The PDK used here is IHP SG13G2 with a modified .lib file: the timing, capacitance and power values were changed, while the .lef, .gds and wire RC files are unchanged. All results below are for the modified .lib, and differ from what the original PDK gives.

$ cat src/rtl/seq_det_pkg.sv
// seq_det_pkg: shared state encodings for the "110" Moore/Mealy detectors
package seq_det_pkg;
    typedef logic [1:0] state_t;
    localparam logic [1:0] M_S0   = 2'b00;
    localparam logic [1:0] M_S1   = 2'b01;
    localparam logic [1:0] M_S11  = 2'b10;
    localparam logic [1:0] M_S110 = 2'b11;
    localparam logic [1:0] E_S0   = 2'b00;
    localparam logic [1:0] E_S1   = 2'b01;
    localparam logic [1:0] E_S11  = 2'b10;
    localparam logic [2:0] PATTERN = 3'b110;
endpackage

$ cat src/rtl/seq_det_mealy_fsm.sv
// seq_det_mealy_fsm: Mealy "110" detector; SEQ_DET_MEALY_REG_EN registers out_me
module seq_det_mealy_fsm
    import seq_det_pkg::*;
(
    input  logic       clk,
    input  logic       rst,
    input  logic       in,
    output logic       out_me,
    output state_t     cstate1,
    output state_t     nstate1
);
    logic det;
    always_ff @(posedge clk or negedge rst) begin
        if (!rst) cstate1 <= E_S0;
        else      cstate1 <= nstate1;
    end
    always_comb begin
        case (cstate1)
            E_S0:    nstate1 = in ? E_S1  : E_S0;
            E_S1:    nstate1 = in ? E_S11 : E_S0;
            E_S11:   nstate1 = in ? E_S11 : E_S0;
            default: nstate1 = E_S0;
        endcase
    end
    assign det = (cstate1 == E_S11) && !in;
`ifdef SEQ_DET_MEALY_REG_EN
    always_ff @(posedge clk or negedge rst) begin
        if (!rst) out_me <= 1'b0;
        else      out_me <= det;
    end
`else
    assign out_me = det;
`endif
endmodule

$ cat src/rtl/seq_detector_110.sv
// seq_detector_110: parallel Moore/Mealy overlapping "110" detectors (SEQ_DET_MEALY_REG_EN registers out_me)
module seq_detector_110
    import seq_det_pkg::*;
(
    input  logic       clk,
    input  logic       rst,
    input  logic       in,
    output logic       out_mo,
    output logic       out_me,
    output state_t     cstate,
    output state_t     nstate,
    output state_t     cstate1,
    output state_t     nstate1
);
    always_ff @(posedge clk or negedge rst) begin
        if (!rst) cstate <= M_S0;
        else      cstate <= nstate;
    end
    always_comb begin
        case (cstate)
            M_S0:    nstate = in ? M_S1  : M_S0;
            M_S1:    nstate = in ? M_S11 : M_S0;
            M_S11:   nstate = in ? M_S11 : M_S110;
            M_S110:  nstate = in ? M_S1  : M_S0;
            default: nstate = M_S0;
        endcase
    end
    assign out_mo = cstate == M_S110;
    seq_det_mealy_fsm u_mealy (
        .clk     (clk),
        .rst     (rst),
        .in      (in),
        .out_me  (out_me),
        .cstate1 (cstate1),
        .nstate1 (nstate1)
    );
endmodule

$ cat config.mk
export PLATFORM = ihp-sg13g2
export DESIGN_NAME = seq_detector_110
export DESIGN_NICKNAME = d
export VERILOG_FILES = /design/src/rtl/seq_det_pkg.sv /design/src/rtl/seq_det_mealy_fsm.sv /design/src/rtl/seq_detector_110.sv
export SDC_FILE = /design/constraint.sdc
export NUM_CORES = 1
export LEC_CHECK = 0
export BUFFER_PORTS_ARGS = -buffer_cell sg13g2_buf_2
export CAP_MARGIN = 20
export CORE_AREA = 20 20 83 86
export CTS_CLUSTER_DIAMETER = 200
export DETAILED_ROUTE_END_ITERATION = 6
export DIE_AREA = 0 0 103 106
export LIB_FILES = /design/modified/sg13g2_stdcell_typ_1p20V_25C.lib
export PLACE_DENSITY_LB_ADDON = 0.12
export SETUP_SLACK_MARGIN = 0.4
export SYNTH_ARGS = -nofsm -noshare
export SYNTH_HDL_FRONTEND = slang
export SYNTH_SLANG_ARGS = --single-unit
$ cat constraint.sdc
create_clock -name clk -period 0.8 [get_ports clk]
set_input_delay 0.24 -clock clk [delete_from_list [all_inputs] [get_ports clk]]
set_output_delay 0.24 -clock clk [all_outputs]
set_load 0.01 [all_outputs]
$ cat ihp-sg13g2_excerpts/config.mk
# Excerpt of ihp-sg13g2/config.mk
# The design's config.mk overrides what is set with ?=.
export DONT_USE_CELLS += \
sg13g2_lgcp_1 \
sg13g2_sighold \
sg13g2_slgcp_1 \
sg13g2_dfrbp_2
export IO_PLACER_V ?= Metal2
export IO_PLACER_H ?= Metal3
export MIN_ROUTING_LAYER    ?= Metal2
export MAX_ROUTING_LAYER    ?= Metal5
$ cat ihp-sg13g2_excerpts/tech.lef
# Excerpt of ihp-sg13g2/lef/sg13g2_tech.lef
LAYER Metal2
  TYPE ROUTING ;
  DIRECTION VERTICAL ;
  PITCH 0.48 ;
  WIDTH 0.20 ;
END Metal2
LAYER Metal3
  TYPE ROUTING ;
  DIRECTION HORIZONTAL ;
  PITCH 0.42 ;
  WIDTH 0.20 ;
END Metal3
LAYER Metal4
  TYPE ROUTING ;
  DIRECTION VERTICAL ;
  PITCH 0.48 ;
  WIDTH 0.20 ;
END Metal4
LAYER Metal5
  TYPE ROUTING ;
  DIRECTION HORIZONTAL ;
  PITCH 0.42 ;
  WIDTH 0.20 ;
END Metal5
# Excerpt of ihp-sg13g2/lef/sg13g2_stdcell.lef
SITE CoreSite
  CLASS CORE ;
  SIZE 0.48 BY 3.78 ;
END CoreSite
$ cat ihp-sg13g2_excerpts/setRC.tcl
# Excerpt of ihp-sg13g2/setRC.tcl
# Resistance in kohm and capacitance in pF, per um of wire. Final timing uses extracted values instead.
set_layer_rc -layer Metal2 -resistance 2.53519E-03 -capacitance 1.69121E-04
set_layer_rc -layer Metal3 -resistance 1.54329E-03 -capacitance 1.82832E-04
set_layer_rc -layer Metal4 -resistance 6.31424E-04 -capacitance 1.66454E-04
set_layer_rc -layer Metal5 -resistance 6.84051E-04 -capacitance 8.57431E-05
set_wire_rc -signal -resistance 2.07259E-03 -capacitance 1.73072E-04
set_wire_rc -clock -resistance 2.48603E-03 -capacitance 1.44812E-04
$ cat ihp-sg13g2_excerpts/modified/cells.lib
/* modified .lib (not the original values) */
/* An excerpt, not the whole library; the values are the modified ones that the flow read. It holds,
   for a selection of cell families, the type with the most instances after synthesis of the first
   run. Some cells of the worst setup path after synthesis of the first run are included. Some of
   that path's arcs have their delay table, with only the index points near the path's slews and
   loads. Where several tables fit an arc's edges, the slowest sets its delay; tables that set no
   delay on this path are left out. Further tables are examples, with their first few index points
   only. Other cells, attributes and tables are omitted. */
/* /design/modified/sg13g2_stdcell_typ_1p20V_25C.lib (modified) */
library (sg13g2_stdcell_typ_1p20V_25C) {
  delay_model : table_lookup;
  capacitive_load_unit (1,pf);
  leakage_power_unit : "1pW";
  time_unit : "1ns";
  voltage_unit : "1V";
  input_threshold_pct_fall : 50;
  input_threshold_pct_rise : 50;
  nom_voltage : 1.2;
  output_threshold_pct_fall : 50;
  output_threshold_pct_rise : 50;
  slew_lower_threshold_pct_fall : 20;
  slew_lower_threshold_pct_rise : 20;
  slew_upper_threshold_pct_fall : 80;
  slew_upper_threshold_pct_rise : 80;
  power_lut_template (POWER_7x7ds1) {
    variable_1 : input_transition_time;
    variable_2 : total_output_net_capacitance;
  }
  lu_table_template (TIMING_DELAY_7x7ds1) {
    variable_1 : input_net_transition;
    variable_2 : total_output_net_capacitance;
  }
  power_lut_template (passive_POWER_7x1ds1) {
    variable_1 : input_transition_time;
  }
  cell (sg13g2_and2_1) {
    area : 9.072;
    cell_leakage_power : 167.884;
    pin (X) {
      direction : "output";
      function : "(A*B)";
      timing () {
        related_pin : "A";
        timing_sense : positive_unate;
        timing_type : combinational;
        cell_rise (TIMING_DELAY_7x7ds1) {
          index_1 ("0.0186, 0.0966");
          index_2 ("0.001, 0.0234");
          values ( \
            "0.0503861, 0.102662", \
            "0.0748503, 0.127866" \
          );
        }
      }
    }
    pin (A) {
      direction : "input";
      capacitance : 0.00254256;
    }
    pin (B) {
      direction : "input";
      capacitance : 0.00253612;
    }
  }
  cell (sg13g2_dfrbpq_1) {
    area : 48.9888;
    cell_leakage_power : 622.83;
    pin (Q) {
      direction : "output";
      function : "IQ";
      timing () {
        related_pin : "CLK";
        timing_sense : non_unate;
        timing_type : rising_edge;
        cell_rise (TIMING_DELAY_7x7ds1) {
          index_1 ("0.0186, 0.0966");
          index_2 ("0.001, 0.0234, 0.039");
          values ( \
            "0.0953503, 0.135149, 0.161572", \
            "0.118269, 0.158418, 0.184912" \
          );
        }
      }
    }
    pin (CLK) {
      direction : "input";
      capacitance : 0.00335131;
      internal_power () {
        rise_power (passive_POWER_7x1ds1) {
          index_1 ("0.0186, 0.0966");
          values ( \
            "0.0122619, 0.0118332" \
          );
        }
      }
    }
    pin (D) {
      direction : "input";
      capacitance : 0.00171774;
    }
    pin (RESET_B) {
      direction : "input";
      capacitance : 0.00615486;
    }
    ff (IQ,IQN) {
      clear : "RESET_B'";
      clocked_on : "CLK";
      next_state : "D";
    }
  }
  cell (sg13g2_inv_1) {
    area : 5.4432;
    cell_leakage_power : 169.479;
    pin (Y) {
      direction : "output";
      function : "!(A)";
      timing () {
        related_pin : "A";
        timing_sense : negative_unate;
        timing_type : combinational;
        cell_rise (TIMING_DELAY_7x7ds1) {
          index_1 ("0.0186, 0.0966, 0.174");
          index_2 ("0.001, 0.0234");
          values ( \
            "0.0119275, 0.0492402", \
            "0.0231034, 0.0738798", \
            "0.0286864, 0.0933974" \
          );
        }
      }
    }
    pin (A) {
      direction : "input";
      capacitance : 0.00309685;
    }
  }
  cell (sg13g2_mux2_2) {
    area : 19.9584;
    cell_leakage_power : 819.624;
    pin (X) {
      direction : "output";
      function : "(!S*A0)+(S*A1)";
      timing () {
        related_pin : "A0";
        timing_sense : positive_unate;
        timing_type : combinational;
        cell_rise (TIMING_DELAY_7x7ds1) {
          index_1 ("0.0186, 0.0966, 0.174");
          index_2 ("0.001, 0.0468, 0.078");
          values ( \
            "0.0612078, 0.114078, 0.144142", \
            "0.0868285, 0.140003, 0.170018", \
            "0.105441, 0.159733, 0.189738" \
          );
        }
      }
      internal_power () {
        related_pin : "S";
        rise_power (POWER_7x7ds1) {
          index_1 ("0.0186, 0.0966");
          index_2 ("0.001, 0.0468");
          values ( \
            "0.0160405, 0.0170041", \
            "0.0159998, 0.0168953" \
          );
        }
      }
    }
    pin (A0) {
      direction : "input";
      capacitance : 0.00321561;
    }
    pin (A1) {
      direction : "input";
      capacitance : 0.00333531;
    }
    pin (S) {
      direction : "input";
      capacitance : 0.00584893;
    }
  }
  cell (sg13g2_nand3_1) {
    area : 9.072;
    cell_leakage_power : 136.008;
    pin (Y) {
      direction : "output";
      function : "!(A*B*C)";
      timing () {
        related_pin : "A";
        timing_sense : negative_unate;
        timing_type : combinational;
        cell_rise (TIMING_DELAY_7x7ds1) {
          index_1 ("0.0186, 0.0966");
          index_2 ("0.001, 0.0234, 0.039");
          values ( \
            "0.0176768, 0.0616772, 0.0915119", \
            "0.034013, 0.0913339, 0.122128" \
          );
        }
      }
    }
    pin (A) {
      direction : "input";
      capacitance : 0.0038013;
    }
    pin (B) {
      direction : "input";
      capacitance : 0.00397253;
    }
    pin (C) {
      direction : "input";
      capacitance : 0.0039325;
    }
  }
  cell (sg13g2_nor3_1) {
    area : 9.072;
    cell_leakage_power : 143.577;
    pin (Y) {
      direction : "output";
      function : "!(A+B+C)";
      timing () {
        related_pin : "A";
        timing_sense : negative_unate;
        timing_type : combinational;
        cell_rise (TIMING_DELAY_7x7ds1) {
          index_1 ("0.0186, 0.0966, 0.174");
          index_2 ("0.001, 0.0234, 0.039");
          values ( \
            "0.0560396, 0.201189, 0.300864", \
            "0.0747082, 0.221178, 0.321165", \
            "0.0860458, 0.237019, 0.337161" \
          );
        }
      }
    }
    pin (A) {
      direction : "input";
      capacitance : 0.00442614;
    }
    pin (B) {
      direction : "input";
      capacitance : 0.00444272;
    }
    pin (C) {
      direction : "input";
      capacitance : 0.00426118;
    }
  }
  cell (sg13g2_o21ai_1) {
    area : 9.072;
    cell_leakage_power : 181.095;
    pin (Y) {
      direction : "output";
      function : "!((A1+A2)*B1)";
      timing () {
        related_pin : "A2";
        timing_sense : negative_unate;
        timing_type : combinational;
        cell_rise (TIMING_DELAY_7x7ds1) {
          index_1 ("0.0186, 0.0966");
          index_2 ("0.001, 0.0234");
          values ( \
            "0.043278, 0.160109", \
            "0.0650441, 0.186474" \
          );
        }
      }
    }
    pin (A1) {
      direction : "input";
      capacitance : 0.00495618;
    }
    pin (A2) {
      direction : "input";
      capacitance : 0.00491068;
    }
    pin (B1) {
      direction : "input";
      capacitance : 0.00471816;
    }
  }
  cell (sg13g2_xnor2_1) {
    area : 14.5152;
    cell_leakage_power : 529.766;
    pin (Y) {
      direction : "output";
      function : "!(A^B)";
      timing () {
        related_pin : "B";
        timing_sense : positive_unate;
        timing_type : combinational;
        when : "A";
        cell_fall (TIMING_DELAY_7x7ds1) {
          index_1 ("0.0186, 0.0966");
          index_2 ("0.001, 0.0234");
          values ( \
            "0.0517967, 0.117497", \
            "0.0748498, 0.142287" \
          );
        }
      }
      internal_power () {
        related_pin : "B";
        rise_power (POWER_7x7ds1) {
          index_1 ("0.0186, 0.0966, 0.174");
          index_2 ("0.001, 0.0234, 0.039");
          values ( \
            "0.00644327, 0.0064165, 0.00627032", \
            "0.00617015, 0.00629785, 0.00626682", \
            "0.00617467, 0.00630914, 0.0062646" \
          );
        }
      }
    }
    pin (A) {
      direction : "input";
      capacitance : 0.00635262;
    }
    pin (B) {
      direction : "input";
      capacitance : 0.00574979;
    }
  }
}
# results with the modified .lib
* The excerpt's cells in the synthesized netlist of the first run
Instances and area:
- dfrbpq_1 | count 4, area of all instances 196.0 um^2
- xnor2_1 | count 2, area of all instances 29.0 um^2
- nor3_1 | count 2, area of all instances 18.1 um^2
- inv_1 | count 2, area of all instances 10.9 um^2
- mux2_2 | count 1, area of all instances 20.0 um^2
- and2_1 | count 1, area of all instances 9.1 um^2
- nand3_1 | count 1, area of all instances 9.1 um^2
- o21ai_1 | count 1, area of all instances 9.1 um^2
- types not in the excerpt (2) | count 2, area of all instances 16.3 um^2
- total | count 16, area of all instances 317.5 um^2

* Cell delays on the worst setup path before layout of the first run
OpenSTA, ideal clock, no wires.
Start of the path: path kind input to output, input arrival 0.2400 ns
Arcs:
- xnor2_1 | arc B -> Y, edges fall -> fall, input slew 0.0000 ns, load 0.0046 pF, arc delay 0.0569 ns
- o21ai_1 | arc A2 -> Y, edges fall -> rise, input slew 0.0379 ns, load 0.0117 pF, arc delay 0.1050 ns
At the end point: data arrival time 0.4019 ns, required time 0.5600 ns, setup slack 0.1581 ns

# results with the modified .lib
==> reports/metrics.cfg, run 1 <==
[sta]
tightest_slew_ns=0.0901
fin_crit_sh=0.973
drv_fanout=0
timing.hold.ws_ns=0.187
period_minus_slack_ns=0.779
fin_ws_ns=0.0215
final-max-slew-violation-count=0
hold_viol_final=0
rsz0062_at_grt=true
setup_violations=0
setup_tns_ns=0
worst_clock_skew_ns=0.00000969
fmax_ghz=1.28
relSlewSlack=0.964

[place]
numPortBuffers=12
post-place-ws_ns=0.00992
dpl_cell_area_um2=481
place_inst=30
gp_congestion=0.511

[cts]
ctsHoldBuffers=0
clkSinkCount=4
clk_pin_slew_ns=0.03
cts_max_level=1
clock_latency_ns=0.10
clockBufferDepth=2
clock-root-buffer=buf_2
cts_tree=built
cts_inserted_buffers=3

[layout]
areaGrowthSynthToFinish_pct=146
antennaDiodeCount=0
nFillCells=278
design_area_um2=782
stdcell_count=48
nNetsFinal=52
drive_gt1_frac=0.583
finish.utilization=0.207

[floorplanning]
start_util=0.0841
die_h_um=106
rows=16
num_io_pins=13
die_w_um=103
core_um2=3770
fp.dieArea_um2=10900
taps=0

[power]
clkPwrFrac=0.102
p_comb_frac=0.464
pwr_density_cell_nw_per_um2=1450
total_power_mw=1.13
power.switching_mw=0.353
leakage_nw=490
p_int_mw=0.780
ir_drop_uv=1600
swShare=0.312
pwr-share-seq=0.434

[yosys]
ys_warn_count=1
synth-main-ff-cell=dfrbpq_1
synth_seq_cells=4
synth.avg_cell_area_um2=19.8
ys_seq_area_frac=0.617
syn_nets=19
yosysUniqueCellTypes=10
ys_top_cells_by_count=dfrbpq_1 (4), inv_1 (2), nor3_1 (2), xnor2_1 (2)
netlist_area_um2=318
synth_top_area_share=0.617
synth_top_cells_by_area=dfrbpq_1 (62%), xnor2_1 (9.1%), mux2_2 (6.3%)
yosysTopAreaCell=dfrbpq_1
syn_inst=16
yosysMostFrequentCell=dfrbpq_1

[hold_path]
holdPathStages=1
hold_end=u_mealy.cstate1[0]
hp-start=u_mealy.cstate1[1]
hp-class=reg -> reg

[routing]
drtAntennaViolNets=0
route.metal3.wl_um=618
drt-metal2-wl_um=466
wl_um=1090
drtPass1Iterations=4
drtIter0Drc=5
drc_errors=0
viasPerCell=4.52
metal4_wirelength_um=8
vias=217
wl_per_cell_um=22.8

[global_route]
track_usage=0.0161
grt_pass1_wl_um=1650
grt_pass1_vias=236
grt_max_degree=6
overflow=0
antenna_found_initial=0

[setup_path]
reg2reg_from=cstate[1]
critical_path_class=in -> out
start_kind=input pin
end_kind=output port
arrival_ns=0.54
crit_path_start=in
reg2reg_slack_ns=0.10
ff2ff_path_depth=9
timing.rr.end=cstate[0]
crit_required_ns=0.56
cp_max_fo=4

[outcome]
outcome=completed

[run]
cap_violations=0

==> placed cells by master, fill, tap and decap left out <==
master    netlist  final
buf_1           0     13
nor3_2          0      2
buf_2           0     11
mux2_2          1      1
nor2_2          0      1
nand3_1         1      1
xnor2_1         2      2
and2_1          1      1
dfrbpq_2        0      4
inv_8           0      1
buf_16          0      2
nor2b_1         1      1
buf_8           0      6
o21ai_1         1      1
inv_1           2      1
==> layout make-up <==
cell class	instances	area (µm²)	area share
timing repair buffer	28	392	0.501
inverter	2	23.6	0.0302
clock buffer	4	34.5	0.0441
multi-input combinational	10	129	0.165
sequential	4	203	0.260
==> cell families after synthesis <==
kind of cell	count (synthesis)	share of synthesized area
buf+inv	2	0.0343
xor+xnor	2	0.0914
flops	4	0.617
compound gates	1	0.0286
simple gates	6	0.166
mux	1	0.0629
==> worst max path at each step <==
stage	to
final	nstate[1]
after global routing	cstate[0]
after CTS	nstate[0]
after detailed placement	nstate[0]
after global placement	nstate[0]
after floorplan	nstate[0]
==> sequential cells by signal, indices dropped and copies added, names as in the netlist <==
register,count
cstate,2
u_mealy.cstate1,2
==> power groups by stage <==
stage               combinational [mW]  clock (mW)  sequential (mW)
finish                           0.526       0.116            0.493
global route                     0.573       0.137            0.501
CTS                              0.466       0.121            0.479
detailed placement               0.276           0            0.474
global placement                 0.271           0            0.467
floorplan                        0.125           0            0.476
==> repair_timing <==
item	4_1_cts	5_1_grt
pin swaps	1	2
setup buffers	10	4
setup endpoints to repair	13	12
gates resized for setup	9	6
==> layer usage <==
| metal | vias up | GRT usage | part of all wire |
|---|---|---|---|
| Metal1 | 119 | - | - |
| Metal2 | 96 | 0.0290 | 0.43 |
| Metal3 | 2 | 0.0342 | 0.56 |
| Metal4 | 0 | 0 | 0.0073 |
| Metal5 | - | 0 | 0 |
==> worst max-delay path: stages <==
cell and delay, ns:
buf_16 0.04, buf_1 0.05, nor2b_1 0.05, mux2_2 0.10, buf_8 0.06
(Power assumes the default switching activity.)
==> run 2, diff against run 1 <==
Settings changed: MAX_ROUTING_LAYER set to Metal4, PLACE_DENSITY_LB_ADDON 0.12 to 0.1.
# results with the modified .lib
==> run 2 against run 1 <==
Against the previous run: non-clock buffer count is 12 lower; maximum frequency increased by 5.6%; clock power barely moved; sequential power shrank 2%; global-route usage increased by 0.15 points; die area unchanged; total power down 15%; routed wire length fell by 17%; via count fell by 35%; clock-buffer cell count is the same; worst setup slack improved by 0.041 ns.
==> reports/metrics.cfg, run 2 (same netlist as run 1, synthesis figures left out) <==
[hold_path]
hp-class=reg -> reg

[routing]
viasPerCell=3.94
drtPass1Iterations=2
wl_um=912
wl_per_cell_um=25.3
metal4_wirelength_um=0
vias=142
drtAntennaViolNets=0
drtIter0Drc=10
route.metal3.wl_um=175
routed.top_layer=Metal3
drt-metal2-wl_um=737
drc_errors=0

[setup_path]
cp_max_fo=4
start_kind=input pin
end_kind=output port
arrival_ns=0.50
crit_required_ns=0.56
critical_path_class=in -> out
cp_top_family=buffers and inverters
crit_path_top_delay_cell=o21ai_1
critical_path.max_stage_delay_ns=0.07
path_buf_inv=2
path_cells=buf_16, xnor2_1, o21ai_1, buf_2

[cts]
clk_pin_slew_ns=0.03
cts_max_level=1
cts_tree=built
clkSinkCount=4
ctsHoldBuffers=0
clock_latency_ns=0.10
cts_inserted_buffers=3
clock-root-buffer=buf_2
clockBufferDepth=2

[run]
cap_violations=0

[sta]
hold_viol_final=0
setup_violations=0
setup_tns_ns=0
relSlewSlack=0.970
tightest_slew_ns=0.0755
fin_crit_sh=0.922
period_minus_slack_ns=0.737
rsz0062_at_grt=true
final-max-slew-violation-count=0
drv_fanout=0
worst_clock_skew_ns=0.0000253
fmax_ghz=1.36

[floorplanning]
num_io_pins=13
core_um2=3770
fp.dieArea_um2=10900
taps=0
die_h_um=106
rows=16
start_util=0.0841
die_w_um=103

[layout]
final_common_cell=buf_2
drive_gt1_frac=0.750
antennaDiodeCount=0
areaGrowthSynthToFinish_pct=97.7
nNetsFinal=40
layout_common_cells=buf_2 (13), dfrbpq_2 (4), buf_8 (4)
largest_registers=cstate x2, u_mealy.cstate1 x2

[global_route]
grt_max_degree=6
track_usage=0.0176
overflow=0
antenna_found_initial=0
grt_pass1_vias=160
grt_pass1_wl_um=1290

[place]
gp_congestion=0.553
numPortBuffers=12

[power]
pwr_density_cell_nw_per_um2=1540
leakage_nw=505
ir_drop_uv=3300
total_power_mw=0.966

[outcome]
outcome=completed

[run 2: path summary, 6_finish.rpt]
check | from | end | slack, ns | depth (start not counted)
setup reg to reg | cstate[1] | cstate[0] | 0.46 | 2
max in group asynchronous | rst | cstate[0] | 0.51 | 1
setup / recovery | in | nstate[0] | 0.06 | 4
hold / removal | u_mealy.cstate1[1] | u_mealy.cstate1[0] | 0.18 | 1
min in group asynchronous | rst | u_mealy.cstate1[0] | 0.27 | 1
hold reg to reg | u_mealy.cstate1[1] | u_mealy.cstate1[0] | 0.18 | 1
[run 2: area by class of cell]
| cell class | instances | area [µm²] |
|---|---|---|
| Fill cell | 293 | 3150 |
| Timing Repair Buffer | 16 | 238 |
| Sequential cell | 4 | 203 |
| Multi-Input combinational cell | 10 | 129 |
| Clock buffer | 4 | 34.5 |
| Inverter | 2 | 23.6 |
[run 2: repair_timing]
| action | in CTS | in global routing |
|---|---|---|
| pin swaps | 2 | 2 |
| cloned | 0 | 0 |
| setup endpoints to repair | 13 | 12 |
| setup buffers | 3 | 0 |
| resized for setup | 6 | 5 |
[run 2: routing by layer]
layer	track usage	up-vias
Metal5	-	-
Metal4	0	0
Metal3	0.0118	0
Metal2	0.0432	48
Metal1	-	94
[run 2: report_power, final]
part | internal (mW) | switching [mW]
registers | 0.417 | 0.0645
clock network | 0.0577 | 0.0555
logic | 0.209 | 0.163
[run 2: per-stage QoR]
| stage | cells | hold WS [ns] | instance area (µm²) | setup slack, ns | utilization |
|---|---|---|---|---|---|
| CTS | 36 | 0.181 | 581 | 0.0482 | 0.154 |
| global placement | 29 | 0.191 | 483 | 0.0323 | 0.128 |
| global route | 36 | 0.186 | 628 | 0.0332 | 0.166 |
| detailed placement | 29 | 0.199 | 483 | 0.0267 | 0.128 |
| finish | 36 | 0.178 | 628 | 0.0627 | 0.166 |
| floorplan | 16 | 0.205 | 350 | 0.159 | - |
[run 2: worst reg2reg max path, stage delays in order, from the launching register on]
cell and delay [ns]:
dfrbpq_2 0.12, xnor2_1 0.07, o21ai_1 0.07
==> run 3, diff against run 2 <==
Clock period 0.8 ns to 0.85 ns, I/O delays scaled along.
# results with the modified .lib
==> run 3 against run 2 <==
Against the previous run: flip-flop and latch count unchanged; first-iteration DRC count is 70% lower; largest power group unchanged; worst hold slack about the same; critical path depth did not move; routed wire length is 3.4% higher.
==> reports/metrics.cfg, run 3 (same netlist as run 1, synthesis figures left out) <==
[hold_path]
holdPathStages=1
hp-class=reg -> reg

[power]
p_int_mw=0.628
p_comb_frac=0.370
ir_drop_uv=3730
pwr_density_cell_nw_per_um2=1440
leakage_nw=512
pwr-share-seq=0.508
clkPwrFrac=0.122
power.switching_mw=0.266
swShare=0.298

[setup_path]
crit_required_ns=0.59
critical_path_class=in -> out
path_cells=buf_16, xnor2_1, o21ai_1, buf_2
arrival_ns=0.53
crit_path_top_delay_cell=o21ai_1
cp_max_fo=4
end_kind=output port
path_buf_inv=2
cp_top_family=buffers and inverters
start_kind=input pin
critical_path.max_stage_delay_ns=0.08
ff2ff_path_depth=3
crit_cells=4

[cts]
cts_tree=built
clock_latency_ns=0.10
clockBufferDepth=2
cts_inserted_buffers=3
cts_max_level=1
clk_pin_slew_ns=0.03
clkSinkCount=4
ctsHoldBuffers=0
clock-root-buffer=buf_2

[sta]
tightest_slew_ns=0.0781
setup_tns_ns=0
relSlewSlack=0.969
final-max-slew-violation-count=0
worst_clock_skew_ns=0.00000930
hold_viol_final=0
period_minus_slack_ns=0.781
rsz0062_at_grt=true
fin_crit_sh=0.919
setup_violations=0
fmax_ghz=1.28
fin_ws_ns=0.0687
drv_fanout=0
timing.hold.ws_ns=0.178

[layout]
layout_common_cells=buf_2 (14), dfrbpq_2 (4), buf_1 (3), buf_8 (3)
finish.utilization=0.164
nFillCells=283
nNetsFinal=41
areaGrowthSynthToFinish_pct=95.4
antennaDiodeCount=0
final_common_cell=buf_2
largest_registers=cstate x2, u_mealy.cstate1 x2
regArea_um2=203
multi_input_area_um2=129
drive_gt1_frac=0.730

[routing]
drt-metal2-wl_um=766
wl_per_cell_um=25.5
drtIter0Drc=3
vias=144
drc_errors=0
metal4_wirelength_um=0
route.metal3.wl_um=177
routed.top_layer=Metal3
drtPass1Iterations=2
viasPerCell=3.89
drtAntennaViolNets=0
wl_um=943

[global_route]
grt_pass1_wl_um=1360
antenna_found_initial=0
track_usage=0.0191
grt_max_degree=6
overflow=0
grt_pass1_vias=164

[floorplanning]
die_w_um=103
die_h_um=106
num_io_pins=13
fp.dieArea_um2=10900
rows=16
start_util=0.0841
taps=0
core_um2=3770

[place]
numPortBuffers=12
post-place-ws_ns=0.0460
dp_hpwl_um=745
gp_congestion=0.553

[outcome]
outcome=completed

[run]
cap_violations=0

-- run 3: changes by cell type in the layout (fill, tap and decap cells not counted), sizes merged --
cell,before,now
buf,20,21
-- run 3: per-layer routing --
metal	track usage	vias up
Metal3	0.0122	0
Metal2	0.0478	48
Metal5	-	-
Metal4	0	0
Metal1	-	96
-- run 3: power by group through the flow --
stage	clock network, mW	registers [mW]	logic (mW)
after global routing	0.119	0.465	0.364
after floorplan	0	0.448	0.117
final	0.109	0.455	0.331
after global placement	0	0.443	0.246
after detailed placement	0	0.448	0.245
after CTS	0.111	0.449	0.279
-- run 3: cell type report --
class / instances / share of cell area
multi-input combinational: 10 / 0.208
sequential: 4 / 0.327
inverter: 2 / 0.0380
timing repair buffer: 17 / 0.371
clock buffer: 4 / 0.0556
-- run 3: timing repair --
item | CTS | global route
setup buffers | 3 | 1
endpoints found under the setup margin | 10 | 11
gates resized for setup | 7 | 4
pin swaps | 2 | 2
endpoints found under the hold margin | 0 | 0
-- run 3: path summary, 6_finish.rpt --
kind | start | to | slack, ns
max | in | nstate[0] | 0.07
min | u_mealy.cstate1[1] | u_mealy.cstate1[0] | 0.18
max reg2reg | cstate[1] | cstate[1] | 0.49
min reg2reg | u_mealy.cstate1[1] | u_mealy.cstate1[0] | 0.18
max in group asynchronous | rst | cstate[1] | 0.55
min in group asynchronous | rst | u_mealy.cstate1[0] | 0.29
-- run 3: per-stage QoR --
stage                     total power, mW  std cells  cell area, µm²
after detailed placement            0.693         29             474
after floorplan                     0.566         16             350
after global placement              0.690         29             474
final                               0.894         37             621
after CTS                           0.839         36             581
after global routing                0.949         37             621
